$ cat config.mk
export PLATFORM = asap7
export DESIGN_NAME = alu_seq
export DESIGN_NICKNAME = d
export VERILOG_FILES = /design/src/rtl/alu_defs_pkg.sv /design/src/rtl/alu_iter.sv /design/src/rtl/alu_seq.sv
export SDC_FILE = /design/constraint.sdc
export NUM_CORES = 1
export LEC_CHECK = 0
export BUFFER_PORTS_ARGS = -buffer_cell BUFx2_ASAP7_75t_R
export CORE_MARGIN = 1
export CORE_UTILIZATION = 62
export CORNER = WC
export CTS_CLUSTER_DIAMETER = 25
export DETAILED_ROUTE_END_ITERATION = 10
export GPL_TIMING_DRIVEN = 0
export MAX_ROUTING_LAYER = M5
export PLACE_DENSITY = 0.83
export SKIP_LAST_GASP = 1
export SLEW_MARGIN = 5
export SYNTH_ARGS = -nofsm -noshare
export SYNTH_HDL_FRONTEND = slang
export SYNTH_SLANG_ARGS = --single-unit
$ cat constraint.sdc
# times in ps, capacitances in fF
create_clock -name clk -period 1160 [get_ports clk]
set_clock_uncertainty 5 [all_clocks]
set_input_delay 58 -clock clk [delete_from_list [all_inputs] [get_ports clk]]
set_output_delay 58 -clock clk [all_outputs]
set_load 1 [all_outputs]
$ cat src/rtl/alu_defs_pkg.sv
// Shared definitions for the sequential ALU: opcode map, FSM state encodings
// and the shift-amount width helper.
package alu_defs;

    localparam logic [2:0] OP_AND  = 3'b000;
    localparam logic [2:0] OP_SLL  = 3'b001;
    localparam logic [2:0] OP_OR   = 3'b010;
    localparam logic [2:0] OP_XOR  = 3'b011;
    localparam logic [2:0] OP_ADD  = 3'b100;
    localparam logic [2:0] OP_DIV  = 3'b101;
    localparam logic [2:0] OP_SRL  = 3'b110;
    localparam logic [2:0] OP_MULT = 3'b111;

    localparam logic [1:0] ST_IDLE = 2'd0;
    localparam logic [1:0] ST_MUL  = 2'd1;
    localparam logic [1:0] ST_DIV  = 2'd2;

    function automatic int shw_of(input int width);
        return $clog2(width);
    endfunction

endpackage

$ cat src/rtl/alu_iter.sv
// Iterative engine: shift-add multiply or restoring divide, one step per cycle
// for WIDTH cycles. done is high on the edge that commits the final step.
module alu_iter
    import alu_defs::*;
#(
    parameter int WIDTH = 16
) (
    input  logic             clk,
    input  logic             rst,
    input  logic             start,
    input  logic             div,
    input  logic [WIDTH-1:0] x,
    input  logic [WIDTH-1:0] y,
    output logic             busy,
    output logic             done,
    output logic [WIDTH-1:0] res_hi,
    output logic [WIDTH-1:0] res_lo
);

    localparam int CW = shw_of(WIDTH);
    localparam logic [CW-1:0] LAST = CW'(WIDTH - 1);

    logic             busy_q;
    logic             div_q;
    logic [CW-1:0]    cnt;
    logic [WIDTH-1:0] hi;
    logic [WIDTH-1:0] lo;
    logic [WIDTH-1:0] opnd;

    logic [WIDTH:0]   sum;
    logic [WIDTH:0]   shifted;
    logic [WIDTH-1:0] diff;
    logic             ge;
    logic [WIDTH-1:0] hi_n;
    logic [WIDTH-1:0] lo_n;

    // Multiply: hi accumulates, lo holds the multiplier and collects product bits.
    // Divide: hi is the partial remainder, lo shifts the dividend out and quotient in.
    always_comb begin
        sum     = {1'b0, hi} + {1'b0, (lo[0] ? opnd : '0)};
        shifted = {hi, lo[WIDTH-1]};
        ge      = (shifted >= {1'b0, opnd});
        diff    = shifted[WIDTH-1:0] - opnd;
        hi_n    = sum[WIDTH:1];
        lo_n    = {sum[0], lo[WIDTH-1:1]};
        if (div_q) begin
            hi_n = ge ? diff : shifted[WIDTH-1:0];
            lo_n = {lo[WIDTH-2:0], ge};
        end
    end

    assign busy   = busy_q;
    assign done   = busy_q && (cnt == LAST);
    assign res_hi = hi_n;
    assign res_lo = lo_n;

    always_ff @(posedge clk) begin
        if (rst) begin
            busy_q <= 1'b0;
            div_q  <= 1'b0;
            cnt    <= '0;
            hi     <= '0;
            lo     <= '0;
            opnd   <= '0;
        end else if (start) begin
            busy_q <= 1'b1;
            div_q  <= div;
            cnt    <= '0;
            hi     <= '0;
            lo     <= x;
            opnd   <= y;
        end else if (busy_q) begin
            hi <= hi_n;
            lo <= lo_n;
            if (cnt == LAST) begin
                busy_q <= 1'b0;
                cnt    <= '0;
            end else begin
                cnt <= cnt + 1'b1;
            end
        end
    end

endmodule

$ cat src/rtl/alu_seq.sv
// Multi-cycle ALU: registered single-cycle ops plus iterative MULT.
// Define ALU_DIV_EN to turn op 101 into an unsigned restoring divide.
module alu_seq
    import alu_defs::*;
#(
    parameter int WIDTH = 16,
    parameter int SHW   = shw_of(WIDTH)
) (
    input  logic             clk,
    input  logic             rst,
    input  logic             in_valid,
    output logic             in_ready,
    input  logic [2:0]       op,
    input  logic [WIDTH-1:0] a,
    input  logic [WIDTH-1:0] b,
    input  logic             cin,
    input  logic             bnegate,
    output logic             out_valid,
    output logic [WIDTH-1:0] result,
    output logic [WIDTH-1:0] result_hi,
    output logic             cout,
    output logic             overflow,
    output logic             zero,
    output logic             err,
    output logic [1:0]       dbg_state
);

    // Handshake: a transfer happens on a rising edge where in_valid && in_ready;
    // in_ready is high only in IDLE, and out_valid is a single-cycle pulse.
    logic [1:0]       state;
    logic             accept;
    logic             is_iter;
    logic             is_div;
    logic             eng_busy;
    logic             eng_done;
    logic [WIDTH-1:0] eng_hi;
    logic [WIDTH-1:0] eng_lo;

    logic [WIDTH-1:0] b_eff;
    logic [WIDTH:0]   add_sum;
    logic [WIDTH-1:0] alu_res;
    logic             alu_cout;
    logic             alu_ovf;
    logic             alu_err;

`ifdef ALU_DIV_EN
    logic div_zero;
    assign is_div = (op == OP_DIV);
`else
    assign is_div = 1'b0;
`endif

    assign in_ready  = (state == ST_IDLE) && !eng_busy;
    assign accept    = in_valid && in_ready;
    assign is_iter   = (op == OP_MULT) || is_div;
    assign dbg_state = state;

    always_comb begin
        b_eff    = bnegate ? ~b : b;
        add_sum  = {1'b0, a} + {1'b0, b_eff} + {{WIDTH{1'b0}}, cin};
        alu_res  = '0;
        alu_cout = 1'b0;
        alu_ovf  = 1'b0;
        alu_err  = 1'b0;
        case (op)
            OP_AND: alu_res = a & b;
            OP_OR:  alu_res = a | b;
            OP_XOR: alu_res = a ^ b;
            OP_SLL: alu_res = a << b[SHW-1:0];
            OP_SRL: alu_res = a >> b[SHW-1:0];
            OP_ADD: begin
                alu_res  = add_sum[WIDTH-1:0];
                alu_cout = add_sum[WIDTH];
                alu_ovf  = (a[WIDTH-1] == b_eff[WIDTH-1]) &&
                           (add_sum[WIDTH-1] != a[WIDTH-1]);
            end
            OP_DIV: alu_err = 1'b1;
            default: alu_res = '0;
        endcase
    end

    alu_iter #(.WIDTH(WIDTH)) u_iter (
        .clk    (clk),
        .rst    (rst),
        .start  (accept && is_iter),
        .div    (is_div),
        .x      (is_div ? a : b),
        .y      (is_div ? b : a),
        .busy   (eng_busy),
        .done   (eng_done),
        .res_hi (eng_hi),
        .res_lo (eng_lo)
    );

    always_ff @(posedge clk) begin
        if (rst) begin
            state     <= ST_IDLE;
            out_valid <= 1'b0;
            result    <= '0;
            result_hi <= '0;
            cout      <= 1'b0;
            overflow  <= 1'b0;
            zero      <= 1'b0;
            err       <= 1'b0;
`ifdef ALU_DIV_EN
            div_zero  <= 1'b0;
`endif
        end else begin
            out_valid <= 1'b0;
            if (accept && is_iter) begin
                state <= is_div ? ST_DIV : ST_MUL;
`ifdef ALU_DIV_EN
                div_zero <= (b == '0);
`endif
            end else if (accept) begin
                result    <= alu_res;
                result_hi <= '0;
                cout      <= alu_cout;
                overflow  <= alu_ovf;
                zero      <= (alu_res == '0);
                err       <= alu_err;
                out_valid <= 1'b1;
            end else if (eng_done) begin
                result    <= eng_lo;
                result_hi <= eng_hi;
                cout      <= 1'b0;
                overflow  <= 1'b0;
                zero      <= ({eng_hi, eng_lo} == '0);
`ifdef ALU_DIV_EN
                err       <= (state == ST_DIV) && div_zero;
`else
                err       <= 1'b0;
`endif
                out_valid <= 1'b1;
                state     <= ST_IDLE;
            end
        end
    end

endmodule

# Yosys cells after proc, flatten, opt, wreduce, memory -nomap -nowiden
# Cells that the tools add are included.
# W data, S select, Z words.
[totals]
inputBits = 40
register_bits = 91
output_inout_bits = 40
[op_classes]
addsub = 4
eq_ne = 11
n_bitwise = 5
shifts = 2
muxes = 27
n_reduce_logical = 16
[ops]
columns = ["cell", "count"]
rows = [
  ["$mux W16", 8],
  ["$pmux W16 S6", 1],
  ["$add A16 B16 Y17", 2],
  ["$logic_not A32 Y1", 1],
  ["$add A17 B1 Y17", 1],
  ["$mux W1", 17],
  ["$and A16 B16 Y16", 1],
  ["$logic_not A16 Y1", 1],
  ["$not A16 Y16", 1],
  ["$or A16 B16 Y16", 1],
  ["$shl A16 B4 Y16", 1],
  ["$shr A16 B4 Y16", 1],
  ["$xor A16 B16 Y16", 1],
  ["$eq A3 B3 Y1 const B", 4],
  ["$eq A3 B2 Y1 const B", 2],
  ["$reduce_bool A2 Y1", 3],
  ["$logic_and A1 B1 Y1", 5],
  ["$add A4 B1 Y4 const B", 1],
  ["$eq A4 B4 Y1 const B", 1],
  ["$mux W4", 1],
  ["$reduce_and A2 Y1", 2],
  ["$eq A3 B1 Y1 const B", 1],
  ["$logic_not A3 Y1", 1],
  ["$logic_not A2 Y1", 1],
  ["other kinds (6)", 6],
]

# Logic depth before layout (Yosys ltp)
# Gate-level depths: netlist (run 1).
[depth]
word_depth = 8
mapped_depth = 18
depth_no_buf = 14

# By module
# A second synthesis (run 1) with hierarchy kept.
[unflattened]
cells_unflattened = 1471
hier_area_um2 = 165.060
[by_module_without_submodules]
columns = ["module", "instances", "area_per_inst_um2", "cells_per_inst", "seq_area_each_um2"]
rows = [
  ["alu_iter", 1, 83.748, 720, 15.746],
  ["alu_seq", 1, 81.313, 751, 11.081],
]

# Worst setup path before layout (run 1)
# No wires, ideal clock.
[synth_path]
kind = "input port to flip-flop"
start = "input b[0]"
end = "register zero"
path_stages = 18
setup_ps = 30.0
slack_ps = 191.2
arrival_time_ps = 933.8
cell_sequence = "BUFx3 > BUFx3 > BUFx2 > BUFx2 > XNOR2x2 > FAx1 > INVx1 > FAx1 > AND2x2 > MAJx2 > AOI211x1 > OA21x2 > OR4x1 > OR5x1 > OR5x1 > OR5x1 > OR4x1 > NAND2x2"
[synth_via]
elab_chain_cells = 7
elab_cells_between_ends = 12
classes_between = "add/sub (2); shift (2); mux (3); bitwise (4); reduce/logical (1)"
[synth_rtl]
columns = ["element", "line", "rtl"]
rows = [
  ["from (decl)", "alu_seq.sv:15", "input logic [WIDTH-1:0] b,"],
  ["$not A16 Y16", "alu_seq.sv:59", "b_eff = bnegate ? ~b : b;"],
  ["$mux W16", "alu_seq.sv:59", ""],
  ["$add A16 B16 Y17", "alu_seq.sv:60", "add_sum = {1'b0, a} + {1'b0, b_eff} + {{WIDTH{1'b0}}, cin};"],
  ["$add A17 B1 Y17", "alu_seq.sv:60", ""],
  ["$pmux W16 S6 (*)", "alu_seq.sv:65", "case (op)"],
  ["$logic_not A16 Y1 (*)", "alu_seq.sv:120", "zero <= (alu_res == '0);"],
  ["$mux W1 (*)", "alu_seq.sv:115", "end else if (accept) begin"],
  ["to (signal assigned)", "alu_seq.sv:120", ""],
  ["to (signal assigned)", "alu_seq.sv:128", "zero <= ({eng_hi, eng_lo} == '0);"],
  ["to (decl)", "alu_seq.sv:23", "output logic zero,"],
]
# Every way passes the cells marked *; elsewhere a longest branch is shown, timed or not.
# A chain may end at the register's enable or synchronous reset.

# Final worst setup path (run 1)
[layout_path]
start = "register u_iter.lo[0]"
end = "register zero"
[layout_via]
elab_chain_cells = 5
[layout_rtl]
columns = ["element", "line", "rtl"]
rows = [
  ["from (decl)", "alu_iter.sv:27", "logic [WIDTH-1:0] lo;"],
  ["from (signal assigned)", "alu_iter.sv:74", "lo <= lo_n;"],
  ["$mux W16", "alu_iter.sv:40", "sum = {1'b0, hi} + {1'b0, (lo[0] ? opnd : '0)};"],
  ["$add A16 B16 Y17", "alu_iter.sv:40", ""],
  ["net eng_hi[0]", "alu_seq.sv:36", "logic [WIDTH-1:0] eng_hi;"],
  ["$logic_not A32 Y1", "alu_seq.sv:128", ""],
  ["$mux W1", "alu_seq.sv:123", "end else if (eng_done) begin"],
  ["$mux W1", "alu_seq.sv:115", ""],
]
# The timed path passes the listed nets, and every way through them passes these cells. The select of a mux whose other input is x is not followed.

==> metrics, run 1 <==
highest attainable clock frequency 921 MHz; total number of placement rows 56; endpoints failing hold 0; area post-placement 151 um^2; total track usage a little under 20%; cell-by-cell trace of the critical path BUFx2, BUFx2, BUFx2, BUFx2, OR2x2, FAx1, INVx1, AND5x1, AND5x1, INVx1, OR5x1, OR4x1, OR3x1, OR5x1, OA31x2, NAND2x2; data required time of the worst path 1230 ps; Post-route DRC 0; CP Capture Type register; slew at the pin closest to its max-slew limit 190 ps; unrepaired setup endpoints after global routing no; Routability Congestion about 0.7; power density over the cells 1370 nW/um^2; Worst EP arrival 1156 ps; slowest stage cell, crit path FAx1_ASAP7_75t_R; via count of the first global-routing pass 10615; DIE HEIGHT 17.2 um; overall via count from detail_route 12216; clock tree from TritonCTS built; netlist area before placement 144 um^2; number of flip-flops and latches in the synthesized netlist 91; worst-case vdd ir drop 0.000836 V; clk sinks just over 90; area enclosed by the die boundary between 200 and 300 um^2; Yosys warnings 1; Top-Level Pins 80; headroom to the max-slew limit roughly two fifths; antenna cells 0; share of layout cells above drive strength 1 roughly half; DPL Wire Length 2.98 mm; switching share of total power 33.6%; Detail Route Antenna Nets 0; sequential cell area fraction in the yosys report 18.4%; Non-Filler Cell Area, Final 153 um^2; setup violation total in the final timing report 0; TritonCTS buffer count 9; prevailing post-synth register cell DFFHQNx1_ASAP7_75t_R; cell leakage power ~1900 nW; cell taking the most area after synthesis DFFHQNx1_ASAP7_75t_R; Remaining Overflow, GRT 0; register share of total power between 30 and 40%; drt initial violations 344; most frequent cells in the layout 179 x BUFx2_ASAP7_75t_R, 118 x INVx1_ASAP7_75t_R, 94 x OA211x2_ASAP7_75t_R; via count normalized by instance count 8.58; max-slew violations 0; CTS HTree Levels 3; Mapped Avg Cell Area 0.116 um^2; CP bufs+invs 6; min cycle time layout about 1100 ps; root buffer cell BUFx4_ASAP7_75t_R; share of the clock period used by the worst path between 90% and 100%; maximum number of pins on one net before global-route repair 16; first-pass GRT wire length 5.67 mm; total of fill cells in the finished design 1276; Die Width roughly 17 um; gate count of the mapped netlist 1244; startpoint types register; sum of negative setup slack 0 ps; switching power summed over all nets 70.7 uW; Initial Utilization 62.7%; critical path's largest stage delay 151 ps; wire length reported by the detailed router 3.74 mm; CP dominant cell by count BUFx2_ASAP7_75t_R; class of the most critical setup path register to register; share of the synthesized area in the top cell type 18.4%; Clk network pwr share 23.0%; post-synthesis cell type count 48; outcome finished, final reports clean; power consumption 210 uW; maxcap violations 0; CTS clock-pin slew for the worst setup and hold paths ~44 ps; Int Pwr 138 uW; portion of total power attributed to combinational logic 39.9%; Async SR Flop Fraction 0%; kind of cell with the highest combined delay on the critical path simple AND/OR/NAND/NOR gates; highest fanout seen on the critical path 10; IO Port Bufs 51; synth top area cells DFFHQNx1_ASAP7_75t_R 18%, OA211x2_ASAP7_75t_R 7.6%, BUFx2_ASAP7_75t_R 6.4%; post-detailed-route wirelength per cell 2.63 um; Core Area ~230 um^2; Total Nets Final 1350; maximum number of buffers from clock root to sink 2; most common library cell in the layout ignoring fill and taps BUFx2_ASAP7_75t_R; detailed-router iteration count before antenna repair 6; Synth Net Count 1287; Layout Area Growth over Synthesis 6.24%; worst min path class input pin to register; clock insertion delay at the later pin of the skew report 97 ps
-- tightest hold or removal path: stages --
cell	delay, ps
BUFx2_ASAP7_75t_R	24
AO32x1_ASAP7_75t_R	38
AOI221x1_ASAP7_75t_R	22
-- through the flow --
step	util [%]	hold slack, ps	setup slack, ps	std cells
global route	66.6	14.6	52.7	1423
floorplan	-	80.7	191	1244
CTS	66.6	14.9	75.5	1423
global placement	65.8	85.1	84.7	1407
finish	66.6	15.5	73.8	1423
detailed placement	65.8	85.1	81.5	1407
-- area by class of cell --
type / count / area (um^2) / share of cell area (%)
buffer: 134 / 10.2 / 6.67
clock buffer: 11 / 1.56 / 1.02
clock inverter: 4 / 0.365 / 0.238
inverter: 119 / 5.22 / 3.41
multi-input combinational: 899 / 102 / 66.7
sequential: 91 / 26.5 / 17.4
tap: 112 / 3.27 / 2.14
tie: 1 / 0.0437 / 0.0286
timing repair buffer: 52 / 3.79 / 2.48
-- final timing paths --
path                                   start  slack [ps]    endpoint  cells after the start
worst min register to register    result[14]          86  result[14]                      1
worst min-delay path                in_valid          15  result[14]                      3
worst max register to register  u_iter.lo[0]          74        zero                     16
worst max-delay path            u_iter.lo[0]          74        zero                     16
-- kinds of logic (layout without fill, tap and decap cells) --
kind of cell / Yosys count / count (layout) / share of synthesized area [%]
XOR/XNOR: 81 / 81 / 9.04
flip-flops: 91 / 91 / 18.4
adder cells (fa/ha/maj): 15 / 15 / 1.52
other: 1 / 1 / 0.0304
buffers and inverters: 253 / 320 / 10.7
AO/OA/AOI/OAI: 373 / 373 / 32.8
AND/OR/NAND/NOR: 430 / 430 / 27.4
-- layer usage --
| metal | wire length (um) | vias to the layer above | part of all wire (%) | global-route usage (%) |
|---|---|---|---|---|
| M1 | - | 4504 | - | - |
| M3 | 1820 | 1160 | 49 | 30.9 |
| M6 | 0 | 0 | 0 | - |
| M2 | 1300 | 6465 | 35 | 35.8 |
| M5 | 69 | 0 | 1.8 | 2.00 |
| M7 | 0 | - | 0 | - |
| M4 | 552 | 87 | 15 | 2.86 |
-- power by group through the flow --
stage,Clock [mW],Sequential (mW),Combinational [mW]
after floorplan,0,0.0807,0.0699
after global placement,0,0.0809,0.0817
after detailed placement,0,0.0809,0.0824
after CTS,0.0481,0.0778,0.0826
after global routing,0.0503,0.0779,0.0864
final,0.0484,0.0778,0.0839
-- registers in the layout, indices dropped and copies added, names as in the netlist, 4 cells and up --
name	flops
result	16
result_hi	16
u_iter.hi	16
u_iter.lo	16
u_iter.opnd	16
u_iter.cnt	4
-- repair_timing --
item                                   CTS  global route
hold buffers                             1             0
resized for setup                        0             0
endpoints found under the hold margin    1             0
setup buffers                            0             0
-- synth_stat cells, drive strengths merged, types with 14 or more instances --
cell type and count:
AND4 14, OA211 94, AO21 57, AND2 85, OR2 39, OA22 14
OR3 60, AND3 31, OAI22 15, NOR2 71, XNOR2 56, INV 119
BUF 134, AO221 17, DFFHQN 91, OR4 21, OAI21 18, XOR2 25
OA21 61, NAND2 83
Note: power is estimated with default switching activity, not from simulation.
==> run 2, diff against run 1 <==
CORE_UTILIZATION = 55   (was 62)
CTS_BUF_LIST = BUFx4_ASAP7_75t_R BUFx8_ASAP7_75t_R   (was unset)
PLACE_DENSITY = 0.76   (was 0.83)
==> run 2 against run 1 <==
Sequential power is essentially flat. Clock power shrank 11%. Sequential share of layout area shrank 0.054 points. Non-clock buffer count is the same. Die area grew 11%. Global-route usage shrank 1.2 points. First-iteration DRC count shrank 7.3%. Critical path type unchanged.
==> metrics, run 2 (synthesis results as in run 1) <==
data required time of the worst path 1230 ps (about the same); sum of negative setup slack 0 ps (unchanged); worst-case vdd ir drop 0.000922 V (was 0.000836 V); overall via count from detail_route 12133 (was 12216); total track usage 18.1% (was 19.3%); first-pass GRT wire length 5.76 mm (was 5.67 mm); worst min-delay path startpoint rst (was in_valid); number of gates resized after cts 0 (unchanged); Worst EP arrival 1187 ps (was 1156 ps); DPL Wire Length 3.06 mm (was 2.98 mm); setup violation total in the final timing report 0 (unchanged); cell leakage power 1920 nW (was 1930 nW); worst reg2reg path endpoint zero (unchanged); register-to-register path setup slack 43 ps (was 74 ps); maxcap violations 0 (unchanged); TritonCTS buffer count 9 (unchanged); power density over the cells 1330 nW/um^2 (was 1370 nW/um^2); origin of the worst setup path u_iter.lo[0] (unchanged); IO Port Bufs 51 (unchanged); end of the worst hold path result[14] (unchanged); class of the most critical setup path register to register (unchanged); CTS HTree Levels 3 (unchanged); endpoints failing hold 0 (unchanged); CP bufs+invs 6 (unchanged); clock insertion delay at the later pin of the skew report 98 ps (was 97 ps); clock tree from TritonCTS built (unchanged); Core Area 257 um^2 (was 229 um^2); area post-placement 151 um^2 (about the same); slowest stage cell, crit path FAx1_ASAP7_75t_R (unchanged); clk sinks 91 (unchanged); outcome finished, final reports clean (unchanged); slew at the pin closest to its max-slew limit 217 ps (was 190 ps); Initial Utilization 55.9% (was 62.7%); Post-route DRC 0 (unchanged); Routability Congestion 0.722 (was 0.715); power consumption 205 uW (was 210 uW); maximum number of pins on one net before global-route repair 18 (was 16); critical path's largest stage delay 168 ps (was 151 ps); Layout Area Growth over Synthesis 6.58% (was 6.24%); total number of placement rows 59 (was 56); worst min path class input pin to register (unchanged); post-detailed-route wirelength per cell 2.70 um (was 2.63 um); Detail Route Antenna Nets 0 (unchanged); highest attainable clock frequency 896 MHz (was 921 MHz); Non-Filler Cell Area, Final 153 um^2 (about the same); antenna cells 0 (unchanged); maximum number of buffers from clock root to sink 2 (unchanged); most frequent cells in the layout 179 x BUFx2_ASAP7_75t_R, 118 x INVx1_ASAP7_75t_R, 94 x OA211x2_ASAP7_75t_R (unchanged); unrepaired setup endpoints after global routing no (unchanged); highest fanout seen on the critical path 10 (unchanged); area enclosed by the die boundary 330 um^2 (was 297 um^2); worst reg2reg startpoint u_iter.lo[0] (unchanged); CP Capture Type register (unchanged); drt initial violations 319 (was 344); share of layout cells above drive strength 1 48.2% (about the same); min cycle time layout 1117 ps (was 1086 ps); detailed-router iteration count before antenna repair 4 (was 6); share of the clock period used by the worst path 96.3% (was 93.6%); depth of the worst register-to-register path 16 (unchanged); Final WS setup 43.5 ps (was 73.8 ps); most common library cell in the layout ignoring fill and taps BUFx2_ASAP7_75t_R (unchanged); setup fix buffers added after clock tree synthesis 0 (unchanged); via count normalized by instance count 8.48 (was 8.58); Die Width 18.2 um (was 17.2 um); headroom to the max-slew limit 32.2% (was 40.7%); Hold Path Cell Cnt 3 (unchanged); Top-Level Pins 80 (unchanged); via count of the first global-routing pass 10414 (was 10615); max-slew violations 0 (unchanged); post-placement setup slack 74.8 ps (was 81.5 ps); wire length reported by the detailed router 3.86 mm (was 3.74 mm); CTS clock-pin slew for the worst setup and hold paths 45 ps (was 44 ps); cell-by-cell trace of the critical path BUFx2, BUFx2, BUFx2, BUFx2, OR2x2, FAx1, INVx1, AND5x1, AND5x1, INVx1, OR5x1, OR4x1, OR3x1, OR5x1, OA31x2, NAND2x2 (unchanged); CP dominant cell by count BUFx2_ASAP7_75t_R (unchanged); kind of cell with the highest combined delay on the critical path simple AND/OR/NAND/NOR gates (unchanged); Total Nets Final 1350 (unchanged); startpoint types register (unchanged); root buffer cell BUFx4_ASAP7_75t_R (unchanged); Remaining Overflow, GRT 0 (unchanged); DIE HEIGHT 18.2 um (was 17.2 um)
==> run 2: power by group <==
part           switching, mW  internal (mW)  total (mW)
clock                 0.0286         0.0143      0.0429
combinational         0.0430         0.0394      0.0840
sequential           0.00166         0.0759      0.0778
total                 0.0732          0.130       0.205
==> run 2: worst min-delay path, cell delays in order <==
cell and delay (ps):
BUFx2_ASAP7_75t_R 19, BUFx2_ASAP7_75t_R 42, AOI221x1_ASAP7_75t_R 27
==> run 2: area by class of cell <==
cell class                 count  area, um^2
buffer                       134        10.2
clock buffer                   9       0.919
clock inverter                 7        1.31
fill                        1463         104
inverter                     119        5.22
multi-input combinational    899         102
sequential                    91        26.5
tap                          118        3.44
tie                            1      0.0437
timing repair buffer          52        3.79
==> run 2: worst max-delay path by stage <==
stage,end,cells after the start
global placement,zero,16
detailed placement,zero,16
global route,zero,16
floorplan,zero,18
CTS,zero,16
finish,zero,16
==> run 2: metal layers <==
| metal | up-vias | track usage (%) | wire length [um] |
|---|---|---|---|
| M4 | 115 | 2.16 | 480 |
| M2 | 6510 | 32.8 | 1360 |
| M1 | 4504 | - | - |
| M6 | 0 | - | 0 |
| M3 | 1004 | 29.0 | 1890 |
| M7 | - | - | 0 |
| M5 | 0 | 3.24 | 128 |
==> run 2: stage by stage <==
| step | hold WS [ps] | instances | utilization (%) |
|---|---|---|---|
| 5_1_grt | 19.3 | 1430 | 59.6 |
| 6_report | 21.9 | 1430 | 59.6 |
| 3_3_place_gp | 93.3 | 1413 | 58.7 |
| 3_5_place_dp | 93.4 | 1413 | 58.7 |
| 4_1_cts | 20.1 | 1430 | 59.6 |
| 2_1_floorplan | 80.7 | 1244 | - |
==> run 2: timing repair <==
action	in CTS	in global routing
hold buffers	1	0
endpoints found under the hold margin	1	0
setup endpoints to repair	0	0
==> run 3, diff against run 2 <==
CORE_ASPECT_RATIO = 0.6   (was unset)
==> run 3 against run 2 <==
Core utilization shrank 0.93 points. Die area grew 0.65%. Maximum frequency grew 0.26%. Critical path type unchanged. Largest cell class unchanged. Non-clock buffer count is the same. Cell count shrank 1.8%. Largest power group unchanged. Design area shrank 0.91%.
==> metrics, run 3 (synthesis results as in run 1) <==
Routability Congestion 0.789 (was 0.722); max-slew violations 0 (unchanged); class of the most critical setup path register to register (unchanged); post-detailed-route wirelength per cell 2.99 um (was 2.70 um); via count normalized by instance count 8.98 (was 8.48); clk sinks 91 (unchanged); power density over the cells 1350 nW/um^2 (was 1330 nW/um^2); maximum number of pins on one net before global-route repair 16 (was 18); DPL Wire Length 3.40 mm (was 3.06 mm); data required time of the worst path 1232 ps (was 1230 ps); overall via count from detail_route 12611 (was 12133); detailed-router iteration count before antenna repair 4 (unchanged); number of standard cells in the final layout excluding fillers 1404 (was 1430); Post-CTS Hold Fix Bufs 1 (unchanged); headroom to the max-slew limit 31.3% (was 32.2%); IO Port Bufs 51 (unchanged); slew at the pin closest to its max-slew limit 220 ps (was 217 ps); CTS HTree Levels 3 (unchanged); most common library cell in the layout ignoring fill and taps BUFx2_ASAP7_75t_R (unchanged); M2 wire length 1.62 mm (was 1.36 mm); sum of negative setup slack 0 ps (unchanged); area post-placement 150 um^2 (was 151 um^2); register-to-register path setup slack 46 ps (was 43 ps); most frequent cells in the layout 179 x BUFx2_ASAP7_75t_R, 118 x INVx1_ASAP7_75t_R, 94 x OA211x2_ASAP7_75t_R (unchanged); total number of placement rows 46 (was 59); root buffer cell BUFx4_ASAP7_75t_R (unchanged); Cell Count Post-Placement 1387 (was 1413); Core Area 259 um^2 (was 257 um^2); share of layout cells above drive strength 1 48.2% (unchanged); Detail Route Antenna Nets 0 (unchanged); maximum number of buffers from clock root to sink 2 (unchanged); clock tree from TritonCTS built (unchanged); DIE HEIGHT 14.5 um (was 18.2 um); CTS clock-pin slew for the worst setup and hold paths 44 ps (was 45 ps); total track usage 19.3% (was 18.1%); Initial Utilization 55.6% (was 55.9%); antenna cells 0 (unchanged); Layout Area Growth over Synthesis 5.60% (was 6.58%); maxcap violations 0 (unchanged); setup fix buffers added after clock tree synthesis 0 (unchanged); M3 Routed Length 1.58 mm (was 1.89 mm); Non-Filler Cell Area, Final 152 um^2 (was 153 um^2); CP Capture Type register (unchanged); Total Nets Final 1350 (unchanged); setup violation total in the final timing report 0 (unchanged); first-pass GRT wire length 6.13 mm (was 5.76 mm); total of fill cells in the finished design 1408 (was 1463); Post-route DRC 0 (unchanged); worst-case vdd ir drop 0.000736 V (was 0.000922 V); wire length reported by the detailed router 4.20 mm (was 3.86 mm); share of the clock period used by the worst path 96.0% (was 96.3%); min cycle time layout 1114 ps (was 1117 ps); worst min path class input pin to register (unchanged); outcome finished, final reports clean (unchanged); number of gates resized after cts 0 (unchanged); Top-Level Pins 80 (unchanged); startpoint types register (unchanged); M4 routed wirelength 945 um (was 480 um); highest attainable clock frequency 898 MHz (was 896 MHz); unrepaired setup endpoints after global routing no (unchanged); via count of the first global-routing pass 10547 (was 10414); drt initial violations 426 (was 319); highest fanout seen on the critical path 10 (unchanged); cell leakage power 1920 nW (about the same); Die Width 22.9 um (was 18.2 um); TritonCTS buffer count 9 (unchanged); area enclosed by the die boundary 332 um^2 (was 330 um^2); endpoints failing hold 0 (unchanged); Remaining Overflow, GRT 0 (unchanged); Worst EP arrival 1185 ps (was 1187 ps); clock insertion delay at the later pin of the skew report 98 ps (about the same)
==> run 3: metal layers <==
metal	GRT usage (%)	vias to the layer above	part of all wire (%)
M1	-	4504	-
M2	40.0	6633	39
M3	23.0	1381	37
M4	8.65	93	22
M5	1.58	0	1.5
M6	-	0	0
M7	-	-	0
==> run 3: final timing paths <==
kind,end,depth (start not counted),start
max,zero,16,u_iter.lo[0]
min,result[14],3,rst
max reg2reg,zero,16,u_iter.lo[0]
min reg2reg,result_hi[14],3,result_hi[14]
==> run 3: critical path: stages, from the launching register on <==
cell and delay [ps]:
DFFHQNx1_ASAP7_75t_R 80, BUFx2_ASAP7_75t_R 49, BUFx2_ASAP7_75t_R 69, BUFx2_ASAP7_75t_R 78, BUFx2_ASAP7_75t_R 76, OR2x2_ASAP7_75t_R 52
FAx1_ASAP7_75t_R 170, INVx1_ASAP7_75t_R 34, AND5x1_ASAP7_75t_R 69, AND5x1_ASAP7_75t_R 64, INVx1_ASAP7_75t_R 18, OR5x1_ASAP7_75t_R 77
OR4x1_ASAP7_75t_R 61, OR3x1_ASAP7_75t_R 46, OR5x1_ASAP7_75t_R 76, OA31x2_ASAP7_75t_R 46, NAND2x2_ASAP7_75t_R 16
==> run 3: layout make-up <==
type / count / area (um^2) / share of cell area, %
Clock buffer: 11 / 1.12 / 0.739
Sequential cell: 91 / 26.5 / 17.5
Clock inverter: 5 / 0.467 / 0.307
Tap cell: 92 / 2.68 / 1.77
Tie cell: 1 / 0.0437 / 0.0288
Multi-Input combinational cell: 899 / 102 / 67.1
Buffer: 134 / 10.2 / 6.71
Timing Repair Buffer: 52 / 3.79 / 2.49
Inverter: 119 / 5.22 / 3.44
==> run 3: through the flow <==
stage / power (mW) / util [%] / setup slack [ps] / hold slack, ps
after CTS: 0.203 / 58.7 / 51.5 / 17.6
after global routing: 0.210 / 58.7 / 20.8 / 16.3
after detailed placement: 0.164 / 58.1 / 58.6 / 93.3
after floorplan: 0.151 / - / 191 / 80.7
after global placement: 0.164 / 58.1 / 64.1 / 92.4
final: 0.205 / 58.7 / 46.4 / 20.7
==> run 3: report_power, final <==
group / switching, mW / internal (mW) / leakage, nW
clock: 0.0262 / 0.0153 / 25.9
combinational: 0.0442 / 0.0395 / 1660
sequential: 0.00168 / 0.0760 / 234
